Note: the PDK is modified. The flow below ran on ASAP7 with modified .lib files, in which the cells' delays, pin capacitances and power were randomly rescaled. The results are therefore not those of the original ASAP7. The other PDK files (.lef, .gds, wire RC) are unchanged.

### config.mk
export PLATFORM = asap7
export DESIGN_NAME = imem_loader
export DESIGN_NICKNAME = d
export VERILOG_FILES = /design/src/rtl/imem_loader_pkg.sv /design/src/rtl/imem_loader_byte_word_pack.sv /design/src/rtl/imem_loader.sv
export SDC_FILE = /design/constraint.sdc
export NUM_CORES = 1
export LEC_CHECK = 0
export ABC_AREA = 1
export BUFFER_PORTS_ARGS = -buffer_cell BUFx2_ASAP7_75t_R
export CORE_MARGIN = 0.5
export CORE_UTILIZATION = 55
export CORNER = TC
export CTS_CLUSTER_SIZE = 14
export DETAILED_ROUTE_END_ITERATION = 10
export PLACE_DENSITY = 0.77
export SLEW_MARGIN = 20
export SYNTH_ARGS = -nofsm -noshare
export SYNTH_HDL_FRONTEND = slang
export SYNTH_HIERARCHICAL = 1
export SYNTH_MINIMUM_KEEP_SIZE = 0
export SYNTH_SLANG_ARGS = --single-unit
export TC_NLDM_LIB_FILES = /design/modified/asap7sc7p5t_AO_RVT_TT_nldm_211120.lib /design/modified/asap7sc7p5t_INVBUF_RVT_TT_nldm_220122.lib /design/modified/asap7sc7p5t_OA_RVT_TT_nldm_211120.lib /design/modified/asap7sc7p5t_SIMPLE_RVT_TT_nldm_211120.lib /design/modified/asap7sc7p5t_SEQ_RVT_TT_nldm_220123.lib
### constraint.sdc
# times in ps, capacitances in fF
create_clock -name Clk_Core -period 1120 [get_ports Clk_Core]
set_input_delay 0 -clock Clk_Core [delete_from_list [all_inputs] [get_ports Clk_Core]]
set_output_delay 0 -clock Clk_Core [all_outputs]
set_load 1 [all_outputs]
### src/rtl/imem_loader_pkg.sv
// Shared definitions for the instruction-memory loader: FSM state encoding
// and frame geometry constants.
package imem_loader_pkg;

  localparam int HDR_BYTES      = 2;
  localparam int BYTES_PER_WORD = 4;

  localparam logic [2:0] ST_IDLE   = 3'd0;
  localparam logic [2:0] ST_HDR_LO = 3'd1;
  localparam logic [2:0] ST_HDR_HI = 3'd2;
  localparam logic [2:0] ST_DATA   = 3'd3;
  localparam logic [2:0] ST_CHK    = 3'd4;
  localparam logic [2:0] ST_DONE   = 3'd5;
  localparam logic [2:0] ST_ERR    = 3'd6;

  typedef enum logic [2:0] {
    IDLE   = ST_IDLE,
    HDR_LO = ST_HDR_LO,
    HDR_HI = ST_HDR_HI,
    DATA   = ST_DATA,
    CHK    = ST_CHK,
    DONE   = ST_DONE,
    ERR    = ST_ERR
  } state_e;

endpackage

### src/rtl/imem_loader_byte_word_pack.sv
// Packs a little-endian byte stream into 32-bit words. The first three bytes
// of a word are shifted into a holding register; the fourth byte is inserted
// combinationally so the completed word is presented in the same cycle it is
// accepted.
module byte_word_pack
  import imem_loader_pkg::*;
(
  input  logic        clk_i,
  input  logic        rst_i,
  input  logic        clear_i,
  input  logic        byte_en_i,
  input  logic [7:0]  byte_i,
  output logic        word_valid_o,
  output logic [31:0] word_o
);

  localparam logic [1:0] LastByte = 2'(BYTES_PER_WORD - 1);

  logic [1:0]  cnt_q;
  logic [23:0] low_q;

  // Byte position counter and shift register for the lower three bytes; a new
  // frame start discards any partial word.
  always_ff @(posedge clk_i or posedge rst_i) begin
    if (rst_i) begin
      cnt_q <= '0;
      low_q <= '0;
    end else if (clear_i) begin
      cnt_q <= '0;
      low_q <= '0;
    end else if (byte_en_i) begin
      cnt_q <= cnt_q + 2'd1;
      low_q <= {byte_i, low_q[23:8]};
    end
  end

  assign word_valid_o = byte_en_i && (cnt_q == LastByte);
  assign word_o       = {byte_i, low_q};

endmodule

### src/rtl/imem_loader.sv
// Instruction-memory loader: receives a framed byte stream (2-byte word count,
// then the words LSB first), writes the words to the instruction memory and
// holds the core in reset while loading.
// Optional checksum byte after the data is enabled by IMEM_LOADER_CHECKSUM_EN.
module imem_loader
  import imem_loader_pkg::*;
#(
  parameter int          MEM_SIZE  = 128,
  parameter logic [31:0] BASE_ADDR = 32'h0
) (
  input  logic        Clk_Core,
  input  logic        Rst_Core,
  input  logic        Load_Start,
  input  logic        Byte_Valid,
  input  logic [7:0]  Byte_Data,
  output logic        Byte_Ready,
  output logic        Mem_Wr_En,
  output logic [31:0] Mem_Wr_Addr,
  output logic [31:0] Mem_Wr_Data,
  output logic        Core_Hold,
  output logic        Load_Done,
  output logic        Load_Error
);

  localparam logic [15:0] MemSizeW = 16'(MEM_SIZE);

  state_e      state_q, state_d;
  logic [15:0] count_q, count_d;
  logic [15:0] wordIdx_q, wordIdx_d;
  logic        wrEn_q, wrEn_d;
  logic [31:0] addr_q, addr_d;
  logic [31:0] data_q, data_d;
  logic        done_q, done_d;
  logic        error_q, error_d;
  logic        hold_q, hold_d;
`ifdef IMEM_LOADER_CHECKSUM_EN
  logic [7:0]  chk_q, chk_d;
`endif

  logic        byteReady;
  logic        xfer;
  logic        startAccept;
  logic [15:0] nHdr;
  logic        packWordValid;
  logic [31:0] packWord;

  assign byteReady   = (state_q == HDR_LO) || (state_q == HDR_HI) ||
                       (state_q == DATA)   || (state_q == CHK);
  assign xfer        = Byte_Valid && byteReady;
  assign startAccept = Load_Start &&
                       ((state_q == IDLE) || (state_q == DONE) || (state_q == ERR));
  assign nHdr        = {Byte_Data, count_q[7:0]};

  byte_word_pack uPack (
    .clk_i        (Clk_Core),
    .rst_i        (Rst_Core),
    .clear_i      (startAccept),
    .byte_en_i    (xfer && (state_q == DATA)),
    .byte_i       (Byte_Data),
    .word_valid_o (packWordValid),
    .word_o       (packWord)
  );

  // Next-state and output-register logic for the frame FSM.
  always_comb begin
    state_d   = state_q;
    count_d   = count_q;
    wordIdx_d = wordIdx_q;
    wrEn_d    = 1'b0;
    addr_d    = addr_q;
    data_d    = data_q;
    done_d    = done_q;
    error_d   = error_q;
    hold_d    = hold_q;
`ifdef IMEM_LOADER_CHECKSUM_EN
    chk_d     = chk_q;
`endif
    case (state_q)
      IDLE, DONE, ERR: begin
        if (startAccept) begin
          state_d   = HDR_LO;
          count_d   = '0;
          wordIdx_d = '0;
          done_d    = 1'b0;
          error_d   = 1'b0;
          hold_d    = 1'b1;
`ifdef IMEM_LOADER_CHECKSUM_EN
          chk_d     = '0;
`endif
        end
      end
      HDR_LO: begin
        if (xfer) begin
          count_d = {8'h00, Byte_Data};
          state_d = HDR_HI;
        end
      end
      HDR_HI: begin
        if (xfer) begin
          count_d = nHdr;
          if (nHdr > MemSizeW) begin
            state_d = ERR;
            error_d = 1'b1;
          end else if (nHdr == 16'd0) begin
`ifdef IMEM_LOADER_CHECKSUM_EN
            state_d = CHK;
`else
            state_d = DONE;
            done_d  = 1'b1;
            hold_d  = 1'b0;
`endif
          end else begin
            state_d = DATA;
          end
        end
      end
      DATA: begin
        if (xfer) begin
`ifdef IMEM_LOADER_CHECKSUM_EN
          chk_d = chk_q ^ Byte_Data;
`endif
          if (packWordValid) begin
            wrEn_d    = 1'b1;
            addr_d    = BASE_ADDR + {14'd0, wordIdx_q, 2'b00};
            data_d    = packWord;
            wordIdx_d = wordIdx_q + 16'd1;
            if (wordIdx_q == count_q - 16'd1) begin
`ifdef IMEM_LOADER_CHECKSUM_EN
              state_d = CHK;
`else
              state_d = DONE;
              done_d  = 1'b1;
              hold_d  = 1'b0;
`endif
            end
          end
        end
      end
      CHK: begin
`ifdef IMEM_LOADER_CHECKSUM_EN
        if (xfer) begin
          if (Byte_Data == chk_q) begin
            state_d = DONE;
            done_d  = 1'b1;
            hold_d  = 1'b0;
          end else begin
            state_d = ERR;
            error_d = 1'b1;
          end
        end
`else
        state_d = IDLE;
`endif
      end
      default: state_d = IDLE;
    endcase
  end

  // State and output registers; reset drops every output including the hold.
  always_ff @(posedge Clk_Core or posedge Rst_Core) begin
    if (Rst_Core) begin
      state_q   <= IDLE;
      count_q   <= '0;
      wordIdx_q <= '0;
      wrEn_q    <= 1'b0;
      addr_q    <= '0;
      data_q    <= '0;
      done_q    <= 1'b0;
      error_q   <= 1'b0;
      hold_q    <= 1'b0;
    end else begin
      state_q   <= state_d;
      count_q   <= count_d;
      wordIdx_q <= wordIdx_d;
      wrEn_q    <= wrEn_d;
      addr_q    <= addr_d;
      data_q    <= data_d;
      done_q    <= done_d;
      error_q   <= error_d;
      hold_q    <= hold_d;
    end
  end

`ifdef IMEM_LOADER_CHECKSUM_EN
  // Running XOR of the data bytes of the current frame.
  always_ff @(posedge Clk_Core or posedge Rst_Core) begin
    if (Rst_Core) chk_q <= '0;
    else          chk_q <= chk_d;
  end
`endif

  assign Byte_Ready  = byteReady;
  assign Mem_Wr_En   = wrEn_q;
  assign Mem_Wr_Addr = addr_q;
  assign Mem_Wr_Data = data_q;
  assign Core_Hold   = hold_q;
  assign Load_Done   = done_q;
  assign Load_Error  = error_q;

endmodule

### asap7_excerpts/config.mk
# From asap7/config.mk (excerpt)
# The design's config.mk overrides what is set with ?=.
export DONT_USE_CELLS          = *x1p*_ASAP7* *xp*_ASAP7*
export DONT_USE_CELLS          += SDF* ICG*
export IO_PLACER_H             ?= M4
export IO_PLACER_V             ?= M5
export PLACE_DENSITY ?= 0.60
export MIN_ROUTING_LAYER       ?= M2
export MIN_CLK_ROUTING_LAYER   ?= M4
export MAX_ROUTING_LAYER       ?= M7
### asap7_excerpts/tech.lef
# From asap7/lef/asap7_tech_1x_201209.lef (excerpt)
LAYER M2
  TYPE ROUTING ;
  DIRECTION HORIZONTAL ;
  WIDTH 0.018 ;
  PITCH 0.045 0.036 ;
END M2
LAYER M3
  TYPE ROUTING ;
  DIRECTION VERTICAL ;
  PITCH 0.036 ;
  WIDTH 0.018 ;
END M3
LAYER M4
  TYPE ROUTING ;
  DIRECTION HORIZONTAL ;
  PITCH 0.048 ;
  WIDTH 0.024 ;
END M4
LAYER M5
  TYPE ROUTING ;
  DIRECTION VERTICAL ;
  PITCH 0.048 ;
  WIDTH 0.024 ;
END M5
LAYER M6
  TYPE ROUTING ;
  DIRECTION HORIZONTAL ;
  PITCH 0.064 ;
  WIDTH 0.032 ;
END M6
LAYER M7
  TYPE ROUTING ;
  DIRECTION VERTICAL ;
  PITCH 0.064 ;
  WIDTH 0.032 ;
  TYPE ROUTING ;
  DIRECTION VERTICAL ;
END M7
# From asap7/lef/asap7sc7p5t_28_R_1x_220121a.lef (excerpt)
SITE asap7sc7p5t
  CLASS CORE ;
  SIZE 0.054 BY 0.270 ;
END asap7sc7p5t
### asap7_excerpts/setRC.tcl
# From asap7/setRC.tcl (excerpt)
# Resistance in kohm and capacitance in fF, per um of wire. Final timing uses extracted values instead.
set_layer_rc -layer M2 -resistance 4.62311E-02 -capacitance 1.84542E-01
set_layer_rc -layer M3 -resistance 3.63251E-02 -capacitance 1.53955E-01
set_layer_rc -layer M4 -resistance 2.03083E-02 -capacitance 1.89434E-01
set_layer_rc -layer M5 -resistance 1.93005E-02 -capacitance 1.71593E-01
set_layer_rc -layer M6 -resistance 1.18619E-02 -capacitance 1.76146E-01
set_layer_rc -layer M7 -resistance 1.25311E-02 -capacitance 1.47030E-01
set_wire_rc -signal -resistance 3.23151E-02 -capacitance 1.73323E-01
set_wire_rc -clock -resistance 5.13971E-02 -capacitance 1.44549E-01
### asap7_excerpts/modified/cells.lib
/* modified .lib: these are not the original PDK's values */
/* Excerpt of the modified library that the flow read. Cells: for some kinds of gate, the type with
   the most total area after synthesis of run 1. It also covers part of the worst setup path after
   layout of run 1. Delay tables are given for some arcs of that path, cut to the rows and columns
   near its slews and loads. Of an arc's conditions, only those that set its delay on the path are
   kept. The other tables are samples, cut to their first index points. Units and nominal
   conditions, the same in each file, are given once. Other cells, attributes and tables are
   omitted. */
/* /design/modified/asap7sc7p5t_AO_RVT_TT_nldm_211120.lib (modified) */
library (asap7sc7p5t_AO_RVT_TT_nldm_211120) {
  delay_model : table_lookup;
  capacitive_load_unit (1,ff);
  leakage_power_unit : "1pW";
  time_unit : "1ps";
  voltage_unit : "1V";
  input_threshold_pct_fall : 50;
  input_threshold_pct_rise : 50;
  nom_voltage : 0.7;
  output_threshold_pct_fall : 50;
  output_threshold_pct_rise : 50;
  slew_lower_threshold_pct_fall : 10;
  slew_lower_threshold_pct_rise : 10;
  slew_upper_threshold_pct_fall : 90;
  slew_upper_threshold_pct_rise : 90;
  lu_table_template (delay_template_7x7_x1) {
    variable_1 : input_net_transition;
    variable_2 : total_output_net_capacitance;
  }
  cell (AO21x1_ASAP7_75t_R) {
    area : 0.08748;
    leakage_power () {
      value : 144.386;
    }
    pin (Y) {
      direction : output;
      function : "(A1 * A2) + (B)";
      max_capacitance : 46.08;
    }
    pin (A1) {
      direction : input;
      capacitance : 0.839598;
    }
    pin (A2) {
      direction : input;
      capacitance : 0.86073;
    }
    pin (B) {
      direction : input;
      capacitance : 0.861813;
    }
  }
  cell (AOI21x1_ASAP7_75t_R) {
    area : 0.11664;
    pin (Y) {
      direction : output;
      function : "(!A1 * !B) + (!A2 * !B)";
      max_capacitance : 23.04;
      timing () {
        related_pin : "B";
        timing_sense : negative_unate;
        timing_type : combinational;
        when : "(A1 * !A2)";
        cell_rise (delay_template_7x7_x1) {
          index_1 ("40, 80");
          index_2 ("0.72, 1.44");
          values ( \
            "23.3874, 28.4166", \
            "30.3765, 37.0681" \
          );
        }
      }
    }
    pin (A1) {
      direction : input;
      capacitance : 1.67991;
    }
    pin (A2) {
      direction : input;
      capacitance : 1.45457;
    }
    pin (B) {
      direction : input;
      capacitance : 1.7129;
    }
  }
}
/* /design/modified/asap7sc7p5t_INVBUF_RVT_TT_nldm_220122.lib (modified) */
library (asap7sc7p5t_INVBUF_RVT_TT_nldm_211120) {
  lu_table_template (delay_template_7x7_x1) {
    variable_1 : input_net_transition;
    variable_2 : total_output_net_capacitance;
  }
  power_lut_template (power_template_7x7_x1) {
    variable_1 : input_transition_time;
    variable_2 : total_output_net_capacitance;
  }
  cell (BUFx2_ASAP7_75t_R) {
    area : 0.0729;
    leakage_power () {
      value : 244.203;
    }
    pin (Y) {
      direction : output;
      function : "A";
      max_capacitance : 92.16;
      timing () {
        related_pin : "A";
        timing_sense : positive_unate;
        timing_type : combinational;
        cell_rise (delay_template_7x7_x1) {
          index_1 ("5, 10, 20");
          index_2 ("1.44, 2.88");
          values ( \
            "15.4252, 18.4452", \
            "17.0444, 20.001", \
            "19.9869, 22.9635" \
          );
        }
      }
    }
    pin (A) {
      direction : input;
      capacitance : 0.598392;
    }
  }
  cell (INVx1_ASAP7_75t_R) {
    area : 0.04374;
    leakage_power () {
      value : 60.879;
    }
    pin (Y) {
      direction : output;
      function : "!A";
      max_capacitance : 46.08;
      timing () {
        related_pin : "A";
        timing_sense : negative_unate;
        timing_type : combinational;
        cell_fall (delay_template_7x7_x1) {
          index_1 ("20, 40");
          index_2 ("1.44, 2.88");
          values ( \
            "11.9031, 16.3775", \
            "15.8621, 21.879" \
          );
        }
      }
      internal_power () {
        related_pin : "A";
        rise_power (power_template_7x7_x1) {
          index_1 ("5, 10");
          index_2 ("0.72, 1.44");
          values ( \
            "0.104555, 0.107291", \
            "0.0999638, 0.102545" \
          );
        }
      }
    }
    pin (A) {
      direction : input;
      capacitance : 0.94849;
    }
  }
}
/* /design/modified/asap7sc7p5t_OA_RVT_TT_nldm_211120.lib (modified) */
library (asap7sc7p5t_OA_RVT_TT_nldm_211120) {
  lu_table_template (delay_template_7x7_x1) {
    variable_1 : input_net_transition;
    variable_2 : total_output_net_capacitance;
  }
  cell (OAI22x1_ASAP7_75t_R) {
    area : 0.1458;
    leakage_power () {
      value : 181.222;
    }
    pin (Y) {
      direction : output;
      function : "(!A1 * !A2) + (!B1 * !B2)";
      max_capacitance : 46.08;
      timing () {
        related_pin : "A1";
        timing_sense : negative_unate;
        timing_type : combinational;
        cell_rise (delay_template_7x7_x1) {
          index_1 ("5, 10, 20");
          index_2 ("0.72, 1.44, 2.88");
          values ( \
            "9.29169, 11.9516, 17.1453", \
            "10.4126, 13.0805, 18.3165", \
            "12.4673, 15.3789, 20.6442" \
          );
        }
      }
    }
    pin (A1) {
      direction : input;
      capacitance : 1.28432;
    }
    pin (A2) {
      direction : input;
      capacitance : 1.44984;
    }
    pin (B1) {
      direction : input;
      capacitance : 1.1745;
    }
    pin (B2) {
      direction : input;
      capacitance : 1.34615;
    }
  }
}
/* /design/modified/asap7sc7p5t_SIMPLE_RVT_TT_nldm_211120.lib (modified) */
library (asap7sc7p5t_SIMPLE_RVT_TT_nldm_211120) {
  lu_table_template (delay_template_7x7_x1) {
    variable_1 : input_net_transition;
    variable_2 : total_output_net_capacitance;
  }
  power_lut_template (power_template_7x7_x1) {
    variable_1 : input_transition_time;
    variable_2 : total_output_net_capacitance;
  }
  cell (AND2x2_ASAP7_75t_R) {
    area : 0.08748;
    leakage_power () {
      value : 202.211;
    }
    pin (Y) {
      direction : output;
      function : "(A * B)";
      max_capacitance : 92.16;
    }
    pin (A) {
      direction : input;
      capacitance : 0.594491;
    }
    pin (B) {
      direction : input;
      capacitance : 0.647376;
    }
  }
  cell (AND3x1_ASAP7_75t_R) {
    area : 0.08748;
    pin (Y) {
      direction : output;
      function : "(A * B * C)";
      max_capacitance : 46.08;
      timing () {
        related_pin : "A";
        timing_sense : positive_unate;
        timing_type : combinational;
        cell_fall (delay_template_7x7_x1) {
          index_1 ("20, 40, 80");
          index_2 ("5.76, 11.52");
          values ( \
            "42.7588, 65.0231", \
            "48.6029, 70.8599", \
            "56.4997, 78.7624" \
          );
        }
      }
    }
    pin (A) {
      direction : input;
      capacitance : 0.725399;
    }
    pin (B) {
      direction : input;
      capacitance : 0.680208;
    }
    pin (C) {
      direction : input;
      capacitance : 0.679317;
    }
  }
  cell (NAND2x1_ASAP7_75t_R) {
    area : 0.08748;
    leakage_power () {
      value : 102.184;
    }
    pin (Y) {
      direction : output;
      function : "(!A) + (!B)";
      max_capacitance : 46.08;
      internal_power () {
        related_pin : "B";
        rise_power (power_template_7x7_x1) {
          index_1 ("5, 10, 20");
          index_2 ("0.72, 1.44");
          values ( \
            "0.149299, 0.155238", \
            "0.143426, 0.148079", \
            "0.137615, 0.141156" \
          );
        }
      }
    }
    pin (A) {
      direction : input;
      capacitance : 1.00008;
    }
    pin (B) {
      direction : input;
      capacitance : 1.00023;
    }
  }
  cell (NAND2x2_ASAP7_75t_R) {
    area : 0.1458;
    pin (Y) {
      direction : output;
      function : "(!A) + (!B)";
      max_capacitance : 92.16;
      timing () {
        related_pin : "A";
        timing_sense : negative_unate;
        timing_type : combinational;
        cell_rise (delay_template_7x7_x1) {
          index_1 ("10, 20, 40");
          index_2 ("2.88, 5.76, 11.52");
          values ( \
            "10.9472, 15.2497, 23.6328", \
            "13.6437, 17.9112, 26.3147", \
            "18.4569, 23.4229, 31.9147" \
          );
        }
      }
    }
    pin (A) {
      direction : input;
      capacitance : 1.94127;
    }
    pin (B) {
      direction : input;
      capacitance : 2.05992;
    }
  }
  cell (NOR2x1_ASAP7_75t_R) {
    area : 0.08748;
    leakage_power () {
      value : 144.431;
    }
    pin (Y) {
      direction : output;
      function : "(!A * !B)";
      max_capacitance : 46.08;
      timing () {
        related_pin : "B";
        timing_sense : negative_unate;
        timing_type : combinational;
        cell_fall (delay_template_7x7_x1) {
          index_1 ("80, 160, 320");
          index_2 ("1.44, 2.88");
          values ( \
            "25.1817, 34.0513", \
            "33.8059, 45.8729", \
            "45.6718, 61.7747" \
          );
        }
      }
    }
    pin (A) {
      direction : input;
      capacitance : 1.06144;
    }
    pin (B) {
      direction : input;
      capacitance : 1.07821;
    }
  }
  cell (OR4x1_ASAP7_75t_R) {
    area : 0.10206;
    leakage_power () {
      value : 116.363;
    }
    pin (Y) {
      direction : output;
      function : "(A) + (B) + (C) + (D)";
      max_capacitance : 46.08;
      timing () {
        related_pin : "A";
        timing_sense : positive_unate;
        timing_type : combinational;
        cell_rise (delay_template_7x7_x1) {
          index_1 ("5, 10");
          index_2 ("0.72, 1.44, 2.88");
          values ( \
            "14.4413, 17.7216, 23.9522", \
            "16.2548, 19.5196, 25.756" \
          );
        }
      }
    }
    pin (A) {
      direction : input;
      capacitance : 0.691563;
    }
    pin (B) {
      direction : input;
      capacitance : 0.640152;
    }
    pin (C) {
      direction : input;
      capacitance : 0.635421;
    }
    pin (D) {
      direction : input;
      capacitance : 0.657989;
    }
  }
  cell (TIEHIx1_ASAP7_75t_R) {
    area : 0.04374;
    leakage_power () {
      value : 1.03466;
    }
    pin (H) {
      direction : output;
      function : "1";
    }
  }
  cell (XOR2x2_ASAP7_75t_R) {
    area : 0.16038;
    leakage_power () {
      value : 253.653;
    }
    pin (Y) {
      direction : output;
      function : "(A * !B) + (!A * B)";
      max_capacitance : 92.16;
      timing () {
        related_pin : "A";
        timing_sense : positive_unate;
        timing_type : combinational;
        when : "!B";
        cell_rise (delay_template_7x7_x1) {
          index_1 ("5, 10");
          index_2 ("1.44, 2.88, 5.76");
          values ( \
            "25.0851, 29.3394, 36.6306", \
            "26.3987, 30.6501, 37.9412" \
          );
        }
      }
    }
    pin (A) {
      direction : input;
      capacitance : 0.985296;
    }
    pin (B) {
      direction : input;
      capacitance : 1.04007;
    }
  }
}
/* /design/modified/asap7sc7p5t_SEQ_RVT_TT_nldm_220123.lib (modified) */
library (asap7sc7p5t_SEQ_RVT_TT_nldm_220123) {
  lu_table_template (delay_template_7x7) {
    variable_1 : input_net_transition;
    variable_2 : total_output_net_capacitance;
  }
  power_lut_template (passive_power_template_7x1) {
    variable_1 : input_transition_time;
  }
  cell (DFFASRHQNx1_ASAP7_75t_R) {
    area : 0.37908;
    leakage_power () {
      value : 401.091;
    }
    pin (QN) {
      direction : output;
      function : "IQN";
      max_capacitance : 46.08;
      timing () {
        related_pin : "CLK";
        timing_sense : non_unate;
        timing_type : rising_edge;
        cell_fall (delay_template_7x7) {
          index_1 ("10, 20");
          index_2 ("1.44, 2.88, 5.76");
          values ( \
            "67.0408, 77.2188, 92.2594", \
            "70.8029, 80.9829, 96.0262" \
          );
        }
      }
    }
    pin (CLK) {
      direction : input;
      capacitance : 0.675833;
      internal_power () {
        when : "(!D * !RESETN * !SETN * !QN)";
        rise_power (passive_power_template_7x1) {
          index_1 ("5, 10");
          values ( \
            "0.208271, 0.206004" \
          );
        }
      }
    }
    pin (D) {
      direction : input;
      capacitance : 0.820051;
    }
    pin (RESETN) {
      direction : input;
      capacitance : 1.08009;
    }
    pin (SETN) {
      direction : input;
      capacitance : 1.576;
    }
    ff (IQN,IQNN) {
      clear : "!SETN";
      clocked_on : "CLK";
      next_state : "!D";
      preset : "!RESETN";
    }
  }
}
The following results are with the modified .lib, not the original.
# Use of the excerpt's cells after synthesis of run 1

Cells by type:

| library cell     | number | total area (sq um) |
|---|---|---|
| DFFASRHQNx1      | 113    | 42.836 |
| NAND2x1          | 116    | 10.148 |
| INVx1            | 145    | 6.342 |
| OAI22x1          | 33     | 4.811 |
| AO21x1           | 52     | 4.549 |
| NOR2x1           | 47     | 4.112 |
| AND2x2           | 32     | 2.799 |
| XOR2x2           | 16     | 2.566 |
| BUFx2            | 34     | 2.479 |
| NAND2x2          | 7      | 1.021 |
| OR4x1            | 3      | 0.306 |
| AOI21x1          | 1      | 0.117 |
| AND3x1           | 1      | 0.087 |
| TIEHIx1          | 2      | 0.087 |
| other types (21) | 122    | 16.519 |
| all cells        | 724    | 98.780 |

# Slew, load and delay along the final worst setup path of run 1

With extracted wires. A load is pins plus wire; the timer also models wire resistance, so a delay can differ from the table's value at that load.

Path kind: register to register
Clock arrival at the launching flip-flop: 78.2 ps

Arc by arc:

| library cell | arc       | transitions  | input wire delay (ps) | input transition (ps) | fanout | load capacitance (fF) | cell delay (ps) | arrival at the output (ps) |
|---|---|---|---|---|---|---|---|---|
| DFFASRHQNx1  | CLK -> QN | rise -> fall | 0.0                   | 15.5                  | 5      | 5.42                  | 92.3            | 170.6 |
| INVx2        | A -> Y    | fall -> rise | 0.4                   | 62.9                  | 3      | 4.36                  | 25.7            | 196.7 |
| NOR2x2       | B -> Y    | rise -> fall | 0.3                   | 31.8                  | 4      | 5.66                  | 22.6            | 219.6 |
| AND3x1       | A -> Y    | fall -> fall | 0.2                   | 36.4                  | 4      | 7.47                  | 53.7            | 273.4 |
| NAND3x1      | C -> Y    | fall -> rise | 0.4                   | 67.1                  | 2      | 2.18                  | 30.3            | 304.2 |
| INVx1        | A -> Y    | rise -> fall | 0.2                   | 31.2                  | 2      | 2.69                  | 18.6            | 323.0 |
| NAND2x2      | A -> Y    | fall -> rise | 0.2                   | 22.5                  | 2      | 3.29                  | 14.8            | 338.0 |
| NOR2x2       | B -> Y    | rise -> fall | 0.2                   | 30.5                  | 34     | 29.04                 | 54.8            | 393.0 |
| INVx3        | A -> Y    | fall -> rise | 1.7                   | 113.2                 | 64     | 70.03                 | 99.0            | 493.7 |
| NOR2x1       | B -> Y    | rise -> fall | 48.1                  | 258.5                 | 2      | 2.78                  | 54.5            | 596.3 |
| AOI21x1      | B -> Y    | fall -> rise | 0.2                   | 63.8                  | 1      | 0.91                  | 29.1            | 625.7 |

Arrival: 625.8 ps
Required time: 1167.5 ps
Path slack: 541.8 ps

The following results are with the modified .lib, not the original.
==> summary.txt, run 1 <==
Outcome
  • Outcome: finished clean

Drt
  • Via density: 6.05
  • Drt drc: 0
  • Detail Route Antenna Nets: 0
  • Initial DRT Pass Iterations: 4
  • Final WL: 1710 um
  • Initial drt markers: 138
  • Vias post-DR: 6368
  • WL/cell: 1.63 um

STA
  • Fin Clk Skew: 5.04 ps
  • F_max: 1.73 GHz
  • RSZ-0062 raised after global routing: no
  • Worst Max-Slew Pin Slew: 272 ps
  • Final hold vios: 0
  • Fin. max-slew vios: 0
  • Setup violators final: 0
  • Final Critical Period: 578 ps
  • Final period utilization: 0.516
  • Fin Setup TNS: 0 ps
  • Relative slew slack: 0.149

Synth
  • Synthesized instance count: 724
  • Leading cell types by count after synthesis: 145 x INVx1, 116 x NAND2x1, 113 x DFFASRHQNx1
  • Synthesized flop and latch total: 113
  • Ys flop type: DFFASRHQNx1
  • Post-synth ARST share: 1.00
  • Area leader, netlist: DFFASRHQNx1
  • Synth cell types: 35
  • Mean Syn Cell Area: 0.136 um^2
  • Seq/Total Area, Yosys: 0.434
  • Area contributors post-synth: DFFASRHQNx1 43%, NAND2x1 10%, NAND3x1 6.7%
  • YS warnings: 33
  • Post-synth top area share: 0.434
  • Count leader, synth: INVx1
  • Cell area after synthesis: 98.8 um^2

Floorplanning
  • Die outline area: 207 um^2
  • Die span in y: 14.4 um
  • Die Span X: 14.4 um
  • Number of cell rows: 49
  • CORE AREA: 176 um^2
  • IO Count: 81
  • Initial Util: 0.560

Power
  • P_leak: 112 nW
  • Total power: 0.472 mW
  • VDD IR max: 1750 uV
  • Pwr dens: 4070 nW/um^2

Clock network
  • CTS Buffer Depth: 2
  • CTS sink count: 113
  • Root Driver: BUFx4
  • Clock Pin Slew Worst Setup and Hold Paths: 15 ps
  • CTS Buf Count: 17
  • Post-CTS sizing: 0
  • Worst skew pair latency: 78 ps
  • CTS tree: done
  • H-tree depth reported by CTS: 4

Global route
  • First-pass GRT wire length: 2790 um
  • Total GRT Usage: 0.106
  • Grt total ovfl: 0
  • Vias in the first global route: 5756
  • Pin count of the biggest net entering global routing: 65

Critical path
  • Slowest Stage Delay on Critical Path: 99 ps
  • Crit end category: flop
  • R2r setup slk: 542 ps
  • CP bufs+invs: 3
  • Top cell by count, worst path: NOR2x2
  • Critical Path, Cell by Cell: INVx2 -> NOR2x2 -> AND3x1 -> NAND3x1 -> INVx1 -> NAND2x2 -> NOR2x2 -> INVx3 -> NOR2x1 -> AOI21x1
  • CP delay by family, top: simple AND/OR/NAND/NOR gates
  • Crit path launch type: flop
  • CP Max Fanout: 64
  • Worst r2r path cells: 10
  • Worst path required time: 1168 ps
  • Slowest CP cell: INVx3
  • Worst Path Arrival: 626 ps
  • Worst r2r dst: Mem_Wr_Addr[2]
  • WS Path Type: flop to flop
  • R2r startpoint: state_q[2]

Placement
  • Final Wtd Congestion: 0.546
  • PortBufs: 64
  • HPWL after DPL: 1190 um

Cells and area
  • Fillcell total: 929
  • Sequential Area: 42.8 um^2
  • Final net count: 954
  • Multi-input logic area: 44.0 um^2
  • Area grow syn2layout: 17.6%
  • Share of cells above drive strength 1: 0.249
  • # diodes: 0

Flow run
  • Max cap viols: 0

Min path
  • Hold path depth: 8
  • Worst hold endpoint: Load_Done
  • Worst hold path class: input port to flop
  • Startpoint of the worst hold path: Load_Start
## what timing repair did
action                                 4_1_cts  5_1_grt
endpoints found under the hold margin      111        0
setup endpoints to repair                    0        0
hold buffers                                58        0
setup buffers                                0        0
## cell families after synthesis
logic type | share of synthesized area
xor+xnor | 0.0326
other cells | 0.00133
flops | 0.434
compound gates | 0.135
buf+inv | 0.119
simple gates | 0.278
## report_power, final
part,internal (mW),switching (mW)
Sequential,0.0715,0.0243
Clock,0.0381,0.0721
Combinational,0.0682,0.198
Total,0.178,0.294
## worst max path at each step
stage          startpoint         endpoint  slack (ps)  cells past startpoint
6_report       state_q[2]   Mem_Wr_Addr[2]         542                     10
2_1_floorplan  state_q[2]  uPack/low_q[16]         685                     15
3_3_place_gp   state_q[2]   Mem_Wr_Addr[2]         587                     10
3_5_place_dp   state_q[2]   Mem_Wr_Addr[2]         579                     10
5_1_grt        state_q[2]   Mem_Wr_Addr[2]         543                     10
4_1_cts        state_q[2]   Mem_Wr_Addr[2]         568                     10
## metrics by stage
stage / hold slack [ps] / util / area (um^2) / worst slack, ps / std cells
floorplan: 2.13 / - / 104 / 685 / 850
global placement: 30.8 / 0.608 / 107 / 587 / 963
detailed placement: 30.8 / 0.608 / 107 / 579 / 963
CTS: 0.191 / 0.658 / 116 / 568 / 1052
global route: 1.04 / 0.658 / 116 / 543 / 1052
finish: 2.06 / 0.658 / 116 / 542 / 1052
## layer usage
layer | up-vias | share of wire | routed length, um | GRT usage
M3 | 399 | 0.49 | 834 | 0.203
M2 | 3421 | 0.37 | 639 | 0.259
M5 | 0 | 0.027 | 46 | 0.0298
M1 | 2484 | - | - | -
M4 | 64 | 0.11 | 188 | 0.0283
M7 | - | 0 | 0 | 0
M6 | 0 | 0 | 0 | 0
## cell usage in the layout (no fill, tap or decap)
| master | count |
|---|---|
| OA21x2 | 1 |
| INVx3 | 10 |
| XOR2x2 | 16 |
| BUFx4 | 1 |
| NAND3x2 | 2 |
| NOR2x2 | 6 |
| TIEHIx1 | 113 |
| NOR3x1 | 2 |
| AO21x1 | 52 |
| INVx4 | 3 |
| NAND3x1 | 41 |
| OR2x6 | 1 |
| BUFx10 | 17 |
| NAND2x2 | 7 |
| OR3x2 | 1 |
| BUFx2 | 122 |
| OR2x2 | 2 |
| OAI21x1 | 31 |
| AOI21x1 | 1 |
| BUFx3 | 2 |
| AND2x2 | 32 |
| OAI22x1 | 33 |
| TIELOx1 | 16 |
| NAND2x1 | 116 |
| INVx2 | 6 |
| XNOR2x2 | 3 |
| INVx5 | 5 |
| OA22x2 | 1 |
| NOR2x1 | 47 |
| AND3x1 | 1 |
| DFFASRHQNx1 | 113 |
| OR3x1 | 2 |
| INVx1 | 144 |
| XOR2x1 | 1 |
| OR4x1 | 3 |
## sequential cells by signal (all words and copies together), names as in the netlist
| name | cells |
|---|---|
| Mem_Wr_Data | 32 |
| Load_Done | 1 |
| Mem_Wr_Addr | 16 |
| Load_Error | 1 |
| wordIdx_q | 16 |
| uPack/low_q | 24 |
| uPack/cnt_q | 2 |
| Core_Hold | 1 |
| state_q | 3 |
| Mem_Wr_En | 1 |
| count_q | 16 |
## cell type report
| type | count | area share |
|---|---|---|
| clock buffers | 18 | 0.0308 |
| clock inverters | 13 | 0.00929 |
| inverters | 155 | 0.0609 |
| multi-input cells | 402 | 0.379 |
| flip-flops and latches | 113 | 0.369 |
| well taps | 98 | 0.0246 |
| tie cells | 129 | 0.0486 |
| repair buffers | 124 | 0.0781 |
## worst min-delay path, stage by stage
cell and delay, ps:
BUFx2 12, BUFx2 14, OR2x6 22, NAND3x1 9, NOR2x1 16, NAND2x1 9
NAND2x1 7, NAND2x1 6
No activity file was read; power rests on OpenSTA's default activity.
==> inputs of run 2 (changes only) <==
--- a/config.mk
+++ b/config.mk
@@ -5,7 +5,7 @@
 export SDC_FILE = /design/constraint.sdc
 export NUM_CORES = 1
 export LEC_CHECK = 0
-export ABC_AREA = 1
+export ABC_AREA = 0
 export BUFFER_PORTS_ARGS = -buffer_cell BUFx2_ASAP7_75t_R
 export CORE_MARGIN = 0.5
 export CORE_UTILIZATION = 55
==> constraint.sdc (replaced) <==
# times in ps, capacitances in fF
create_clock -name Clk_Core -period 610 [get_ports Clk_Core]
set_input_delay 0 -clock Clk_Core [delete_from_list [all_inputs] [get_ports Clk_Core]]
set_output_delay 0 -clock Clk_Core [all_outputs]
set_load 1 [all_outputs]
The following results are with the modified .lib, not the original.
==> run 2 against run 1 <==
  * First-iteration DRC count down 23%
  * Worst hold slack improved by 3.2 ps
  * Clock skew grew 0.25 ps
  * Via count is 4.1% lower
  * Synthesized cell count decreased by 15%
  * Critical path depth increased by 2
  * Sequential power grew to 2.8 times the previous value
  * Clock power is 75% higher
  * Combinational power up 65%
  * Clock-buffer cell count grew 6
  * Critical endpoint is now uPack/low_q[2]
  * Largest power group unchanged
  * Highest routed layer unchanged
==> summary.txt, run 2 <==
Outcome
  • Outcome: finished clean (unchanged)

Drt
  • Initial DRT Pass Iterations: 4 (unchanged)
  • Drt drc: 0 (unchanged)
  • DR WL M3: 812 um (was 834 um)
  • WL/cell: 1.78 um (was 1.63 um)
  • Wl on M2: 596 um (was 639 um)
  • Initial drt markers: 106 (was 138)
  • Vias post-DR: 6109 (was 6368)
  • M4 WL: 208 um (was 188 um)
  • Final WL: 1650 um (was 1710 um)
  • Detail Route Antenna Nets: 0 (unchanged)
  • Via density: 6.58 (was 6.05)

Critical path
  • Worst r2r path cells: 12 (was 10)
  • Critical Path Start: state_q[1] (was state_q[2])
  • Critical Path End: uPack/low_q[2] (was Mem_Wr_Addr[2])
  • Worst r2r dst: uPack/low_q[2] (was Mem_Wr_Addr[2])
  • Crit end category: flop (unchanged)
  • Worst Path Arrival: 654 ps (was 626 ps)
  • Crit path launch type: flop (unchanged)
  • CP Max Fanout: 25 (was 64)
  • R2r startpoint: state_q[1] (was state_q[2])
  • R2r setup slk: 25 ps (was 542 ps)
  • WS Path Type: flop to flop (unchanged)
  • Worst path required time: 678 ps (was 1168 ps)

STA
  • Fin Clk Skew: 5.29 ps (was 5.04 ps)
  • Setup violators final: 0 (unchanged)
  • Final hold vios: 0 (unchanged)
  • F_max: 1.71 GHz (was 1.73 GHz)
  • Fin. max-slew vios: 0 (unchanged)
  • Fin Setup TNS: 0 ps (unchanged)
  • RSZ-0062 raised after global routing: no (unchanged)
  • Final period utilization: 0.960 (was 0.516)
  • Relative slew slack: 0.546 (was 0.149)
  • Worst Max-Slew Pin Slew: 145 ps (was 272 ps)
  • Final Critical Period: 585 ps (was 578 ps)

Synth
  • Synthesized flop and latch total: 113 (unchanged)
  • Leading cell types by count after synthesis: 113 x DFFASRHQNx1, 105 x INVx1, 57 x OA21x2 (was 145 x INVx1, 116 x NAND2x1, 113 x DFFASRHQNx1)
  • YS warnings: 33 (unchanged)
  • Post-synth top area share: 0.485 (was 0.434)
  • Area leader, netlist: DFFASRHQNx1 (unchanged)
  • Cell area after synthesis: 88.3 um^2 (was 98.8 um^2)
  • Post-synth ARST share: 1.00 (unchanged)
  • Mean Syn Cell Area: 0.143 um^2 (was 0.136 um^2)
  • Synthesized instance count: 617 (was 724)
  • Ys flop type: DFFASRHQNx1 (unchanged)
  • Seq/Total Area, Yosys: 0.485 (was 0.434)
  • Area contributors post-synth: DFFASRHQNx1 49%, OA21x2 6.6%, INVx1 5.2% (was DFFASRHQNx1 43%, NAND2x1 10%, NAND3x1 6.7%)
  • Count leader, synth: DFFASRHQNx1 (was INVx1)
  • Synth cell types: 37 (was 35)

Clock network
  • H-tree depth reported by CTS: 4 (unchanged)
  • Clock Pin Slew Worst Setup and Hold Paths: 14 ps (was 15 ps)
  • Root Driver: BUFx4 (unchanged)
  • Post-CTS sizing: 0 (unchanged)
  • CTS sink count: 113 (unchanged)
  • Worst skew pair latency: 77 ps (was 78 ps)
  • Total setup buffers inserted after CTS: 0 (unchanged)
  • CTS tree: done (unchanged)
  • CTS Buf Count: 17 (unchanged)
  • CTS Buffer Depth: 2 (unchanged)

Global route
  • Pin count of the biggest net entering global routing: 63 (was 65)
  • First-pass GRT wire length: 2630 um (was 2790 um)
  • Vias in the first global route: 5494 (was 5756)
  • Total GRT Usage: 0.114 (was 0.106)
  • Grt total ovfl: 0 (unchanged)

Cells and area
  • Sequential Area: 42.8 um^2 (unchanged)
  • Fillcell total: 768 (was 929)
  • Max reg flops: 32 (unchanged)
  • Final core utilization: 0.681 (was 0.658)
  • Final net count: 838 (was 954)
  • Area grow syn2layout: 20.6% (was 17.6%)
  • # diodes: 0 (unchanged)
  • Multi-input logic area: 35.9 um^2 (was 44.0 um^2)
  • Commonest cells after routing, fill and taps aside: 113 x DFFASRHQNx1, 113 x TIEHIx1, 107 x BUFx2, 103 x INVx1, 57 x OA21x2 (was 144 x INVx1, 122 x BUFx2, 116 x NAND2x1, 113 x DFFASRHQNx1, 113 x TIEHIx1)
  • Share of cells above drive strength 1: 0.383 (was 0.249)

Power
  • VDD IR max: 2320 uV (was 1750 uV)
  • Pwr dens: 8480 nW/um^2 (was 4070 nW/um^2)
  • P_leak: 112 nW (about the same)

Placement
  • HPWL after DPL: 1130 um (was 1190 um)
  • PortBufs: 64 (unchanged)
  • Final Wtd Congestion: 0.571 (was 0.546)

Floorplanning
  • Number of cell rows: 46 (was 49)
  • Die Span X: 13.7 um (was 14.4 um)
  • CORE AREA: 156 um^2 (was 176 um^2)
  • IO Count: 81 (unchanged)
  • Die span in y: 13.7 um (was 14.4 um)
  • Initial Util: 0.565 (was 0.560)
  • Die outline area: 187 um^2 (was 207 um^2)

Min path
  • Worst hold path class: input port to flop (unchanged)

Flow run
  • Max cap viols: 0 (unchanged)
run 2: cell count changes in the layout (fill, tap and decap cells not counted), sizes merged, moves of 24 or more:
cell   before  now
AND3        1   26
AO21       52   18
INV       168  111
NAND2     123   46
NAND3      43    0
NOR2       53    4
OA21        1   57
OA211       0   24
OAI22      33    2
OR2         3   37
run 2: report_power, final:
group	switching, mW	internal [mW]	total (mW)
clock network	0.113	0.0804	0.193
logic	0.263	0.175	0.438
registers	0.0660	0.205	0.271
total	0.442	0.461	0.903
run 2: worst min path at each step:
stage | start | end | slack, ps | depth (start not counted)
6_report | Byte_Data[6] | count_q[14] | 5 | 5
2_1_floorplan | Byte_Data[2] | count_q[10] | 11 | 1
4_1_cts | Byte_Data[6] | count_q[14] | 2 | 5
5_1_grt | Byte_Data[6] | count_q[14] | 3 | 5
3_3_place_gp | Byte_Data[3] | Mem_Wr_Data[27] | 33 | 2
3_5_place_dp | Byte_Data[3] | Mem_Wr_Data[27] | 33 | 2
run 2: layer usage:
metal	up-vias	part of all wire	global-route usage
M1	2274	-	-
M2	3354	0.36	0.279
M3	433	0.49	0.220
M4	48	0.13	0.0307
M5	0	0.021	0.0320
M6	0	0	0
M7	-	0	0
run 2: what timing repair did:
| item | 4_1_cts | 5_1_grt |
|---|---|---|
| setup endpoints to repair | 0 | 0 |
| endpoints found under the hold margin | 121 | 7 |
| hold buffers | 40 | 3 |
run 2: logic make-up after synthesis:
logic type	count (synthesis)	share of synthesized area
AOI/OAI and AO/OA	130	0.161
DFF	113	0.485
buffers and inverters	162	0.106
xor gates and xnor gates	31	0.0565
adders and majority gates	1	0.00149
other	3	0.00149
and+or+nand+nor	177	0.188
run 2: stage by stage:
stage / setup slack, ps / std cells / area (um^2) / hold slack (ps) / total power [mW]
floorplan: 43.5 / 743 / 93.8 / 10.8 / 0.645
global placement: 41.4 / 854 / 97.6 / 33.4 / 0.693
detailed placement: 31.5 / 854 / 97.6 / 33.5 / 0.701
CTS: 28.5 / 923 / 105 / 2.49 / 0.900
global route: 3.21 / 928 / 106 / 2.72 / 0.937
finish: 24.6 / 928 / 106 / 5.28 / 0.903
run 2: area by class of cell:
class	count	area share
timing repair buffer	120	0.0905
multi-input combinational	339	0.338
tap	92	0.0252
inverter	106	0.0453
clock buffer	24	0.0429
sequential	113	0.402
tie	129	0.0530
clock inverter	5	0.00329
run 2: worst max-delay path: stages (launching register included):
cell         delay (ps)
DFFASRHQNx1          71
INVx1                37
AND3x1               51
AND2x2               58
INVx11               19
NOR3x2               22
AO32x1               42
AOI22x1              17
BUFx3                28
OR2x2                50
INVx1                43
INVx1                66
OA211x2              64
==> inputs of run 3 (changes only) <==
--- a/config.mk
+++ b/config.mk
@@ -13,6 +13,7 @@
 export CTS_CLUSTER_SIZE = 14
 export DETAILED_ROUTE_END_ITERATION = 10
 export PLACE_DENSITY = 0.77
+export RECOVER_POWER = 100
 export SLEW_MARGIN = 20
 export SYNTH_ARGS = -nofsm -noshare
 export SYNTH_HDL_FRONTEND = slang
The following results are with the modified .lib, not the original.
==> run 3 against run 2 <==
  * Combinational power about the same
  * Highest routed layer unchanged
  * Via count decreased by 0.13%
  * Core utilization decreased by 0.53 points
  * Register-to-register slack about the same
==> summary.txt, run 3 (synthesis results as in run 2) <==
Outcome
  • Outcome: finished clean (unchanged)

STA
  • Setup WS post-layout: 24.5 ps (was 24.6 ps)
  • Final hold vios: 0 (unchanged)
  • Relative slew slack: 0.282 (was 0.546)
  • Fin. max-slew vios: 0 (unchanged)
  • Setup violators final: 0 (unchanged)
  • Final period utilization: 0.960 (about the same)
  • Final Critical Period: 586 ps (was 585 ps)
  • Worst Max-Slew Pin Slew: 230 ps (was 145 ps)
  • Fin Clk Skew: 5.93 ps (was 5.29 ps)
  • F_max: 1.71 GHz (about the same)
  • WHS: 4.39 ps (was 5.28 ps)
  • Fin Setup TNS: 0 ps (unchanged)
  • RSZ-0062 raised after global routing: no (unchanged)

Drt
  • Vias post-DR: 6101 (was 6109)
  • Detail Route Antenna Nets: 0 (unchanged)
  • Wl on M2: 601 um (was 596 um)
  • Initial drt markers: 107 (was 106)
  • WL/cell: 1.78 um (unchanged)
  • Drt drc: 0 (unchanged)
  • Via density: 6.57 (was 6.58)
  • Final WL: 1650 um (unchanged)
  • Initial DRT Pass Iterations: 4 (unchanged)
  • M4 WL: 203 um (was 208 um)
  • DR WL M3: 812 um (unchanged)

Cells and area
  • Max reg flops: 32 (unchanged)
  • Final net count: 838 (unchanged)
  • Fillcell total: 773 (was 768)
  • Design Area, Final: 106 um^2 (about the same)
  • Final core utilization: 0.676 (was 0.681)
  • Final Non-Filler Cells: 928 (unchanged)
  • Share of cells above drive strength 1: 0.380 (was 0.383)
  • Commonest cells after routing, fill and taps aside: 113 x DFFASRHQNx1, 113 x TIEHIx1, 113 x BUFx2, 105 x INVx1, 57 x OA21x2 (was 113 x DFFASRHQNx1, 113 x TIEHIx1, 107 x BUFx2, 103 x INVx1, 57 x OA21x2)
  • # diodes: 0 (unchanged)
  • Area grow syn2layout: 19.6% (was 20.6%)

Clock network
  • CTS tree: done (unchanged)
  • Root Driver: BUFx4 (unchanged)
  • Post-CTS sizing: 0 (unchanged)
  • Clock Pin Slew Worst Setup and Hold Paths: 13 ps (was 14 ps)
  • Cts hold-fix bufs: 40 (unchanged)
  • Worst skew pair latency: 78 ps (was 77 ps)
  • H-tree depth reported by CTS: 4 (unchanged)
  • Total setup buffers inserted after CTS: 0 (unchanged)
  • CTS Buffer Depth: 2 (unchanged)
  • CTS Buf Count: 17 (unchanged)
  • CTS sink count: 113 (unchanged)

Power
  • Reg power frac: 0.301 (about the same)
  • Pwr dens: 8540 nW/um^2 (was 8480 nW/um^2)
  • Sw Ratio: 0.489 (about the same)
  • Total power: 0.902 mW (was 0.903 mW)
  • P_leak: 109 nW (was 112 nW)
  • Psw: 0.441 mW (was 0.442 mW)
  • Comb pwr share: 0.485 (about the same)
  • Int Pwr: 0.460 mW (was 0.461 mW)
  • Clk network pwr share: 0.214 (about the same)
  • VDD IR max: 2330 uV (was 2320 uV)

Critical path
  • Slowest CP cell: DFFASRHQNx1 (unchanged)
  • CP Max Fanout: 25 (unchanged)
  • Critical Path, Cell by Cell: INVx1 -> AND3x1 -> AND2x2 -> INVx11 -> NOR3x2 -> AO32x1 -> AOI22x1 -> BUFx3 -> OR2x2 -> INVx1 -> INVx1 -> OA211x2 (unchanged)
  • WS Path Type: flop to flop (unchanged)
  • Worst r2r dst: uPack/low_q[2] (unchanged)
  • Worst Path Arrival: 655 ps (was 654 ps)
  • Worst path required time: 679 ps (was 678 ps)
  • Critical Path End: uPack/low_q[2] (unchanged)
  • Critical Path Start: state_q[1] (unchanged)
  • Crit path launch type: flop (unchanged)
  • Slowest Stage Delay on Critical Path: 71 ps (about the same)
  • Crit end category: flop (unchanged)
  • R2r startpoint: state_q[1] (unchanged)
  • Top cell by count, worst path: INVx1 (unchanged)
  • R2r setup slk: 24 ps (was 25 ps)
  • Worst r2r path cells: 12 (unchanged)

Floorplanning
  • Die outline area: 187 um^2 (unchanged)
  • Die Span X: 13.7 um (unchanged)
  • Initial Util: 0.565 (unchanged)
  • IO Count: 81 (unchanged)
  • Die span in y: 13.7 um (unchanged)
  • CORE AREA: 156 um^2 (unchanged)
  • Number of cell rows: 46 (unchanged)

Min path
  • Worst hold path class: input port to flop (unchanged)

Placement
  • Place WS: 31.5 ps (unchanged)
  • PortBufs: 64 (unchanged)
  • Final Wtd Congestion: 0.571 (unchanged)
  • Placed Cells: 854 (unchanged)
  • HPWL after DPL: 1130 um (unchanged)
  • Placed cell area: 97.6 um^2 (unchanged)

Global route
  • Vias in the first global route: 5494 (unchanged)
  • Grt total ovfl: 0 (unchanged)
  • Pin count of the biggest net entering global routing: 63 (unchanged)
  • Total GRT Usage: 0.114 (unchanged)
  • First-pass GRT wire length: 2630 um (unchanged)

Flow run
  • Max cap viols: 0 (unchanged)
[run 3: worst max-delay path, delay by kind of cell (launching register included)]
kind | cells | cell delay [ps]
AO/OA/AOI/OAI | 3 | 124
buffers and inverters | 5 | 194
flip-flops | 1 | 71
AND/OR/NAND/NOR | 4 | 181
[run 3: worst min path at each step]
stage	startpoint	end	depth (start not counted)
global route	Byte_Data[6]	count_q[14]	5
global placement	Byte_Data[3]	Mem_Wr_Data[27]	2
floorplan	Byte_Data[2]	count_q[10]	1
finish	Byte_Data[6]	count_q[14]	5
CTS	Byte_Data[6]	count_q[14]	5
detailed placement	Byte_Data[3]	Mem_Wr_Data[27]	2
[run 3: power groups by stage]
stage	registers, mW	logic, mW	clock network [mW]
6_report	0.271	0.437	0.193
5_1_grt	0.275	0.457	0.203
3_5_place_dp	0.274	0.427	0
3_3_place_gp	0.273	0.420	0
4_1_cts	0.271	0.434	0.195
2_1_floorplan	0.260	0.385	0
[run 3: cell type report]
cell class                      count  area [um^2]  share of cell area
Tie cell                          129         5.64              0.0534
Sequential cell                   113         42.8               0.405
Multi-Input combinational cell    339         35.9               0.340
Clock buffer                       24         4.56              0.0432
Timing Repair Buffer              120         8.85              0.0838
Clock inverter                      5        0.350             0.00331
Inverter                          106         4.78              0.0453
Tap cell                           92         2.68              0.0254
[run 3: metal layers]
metal  vias up  share of wire  global-route usage
M1        2274              -                   -
M2        3356           0.36               0.279
M3         422           0.49               0.220
M4          49           0.12              0.0307
M5           0          0.021              0.0320
M6           0              0                   0
M7           -              0                   0
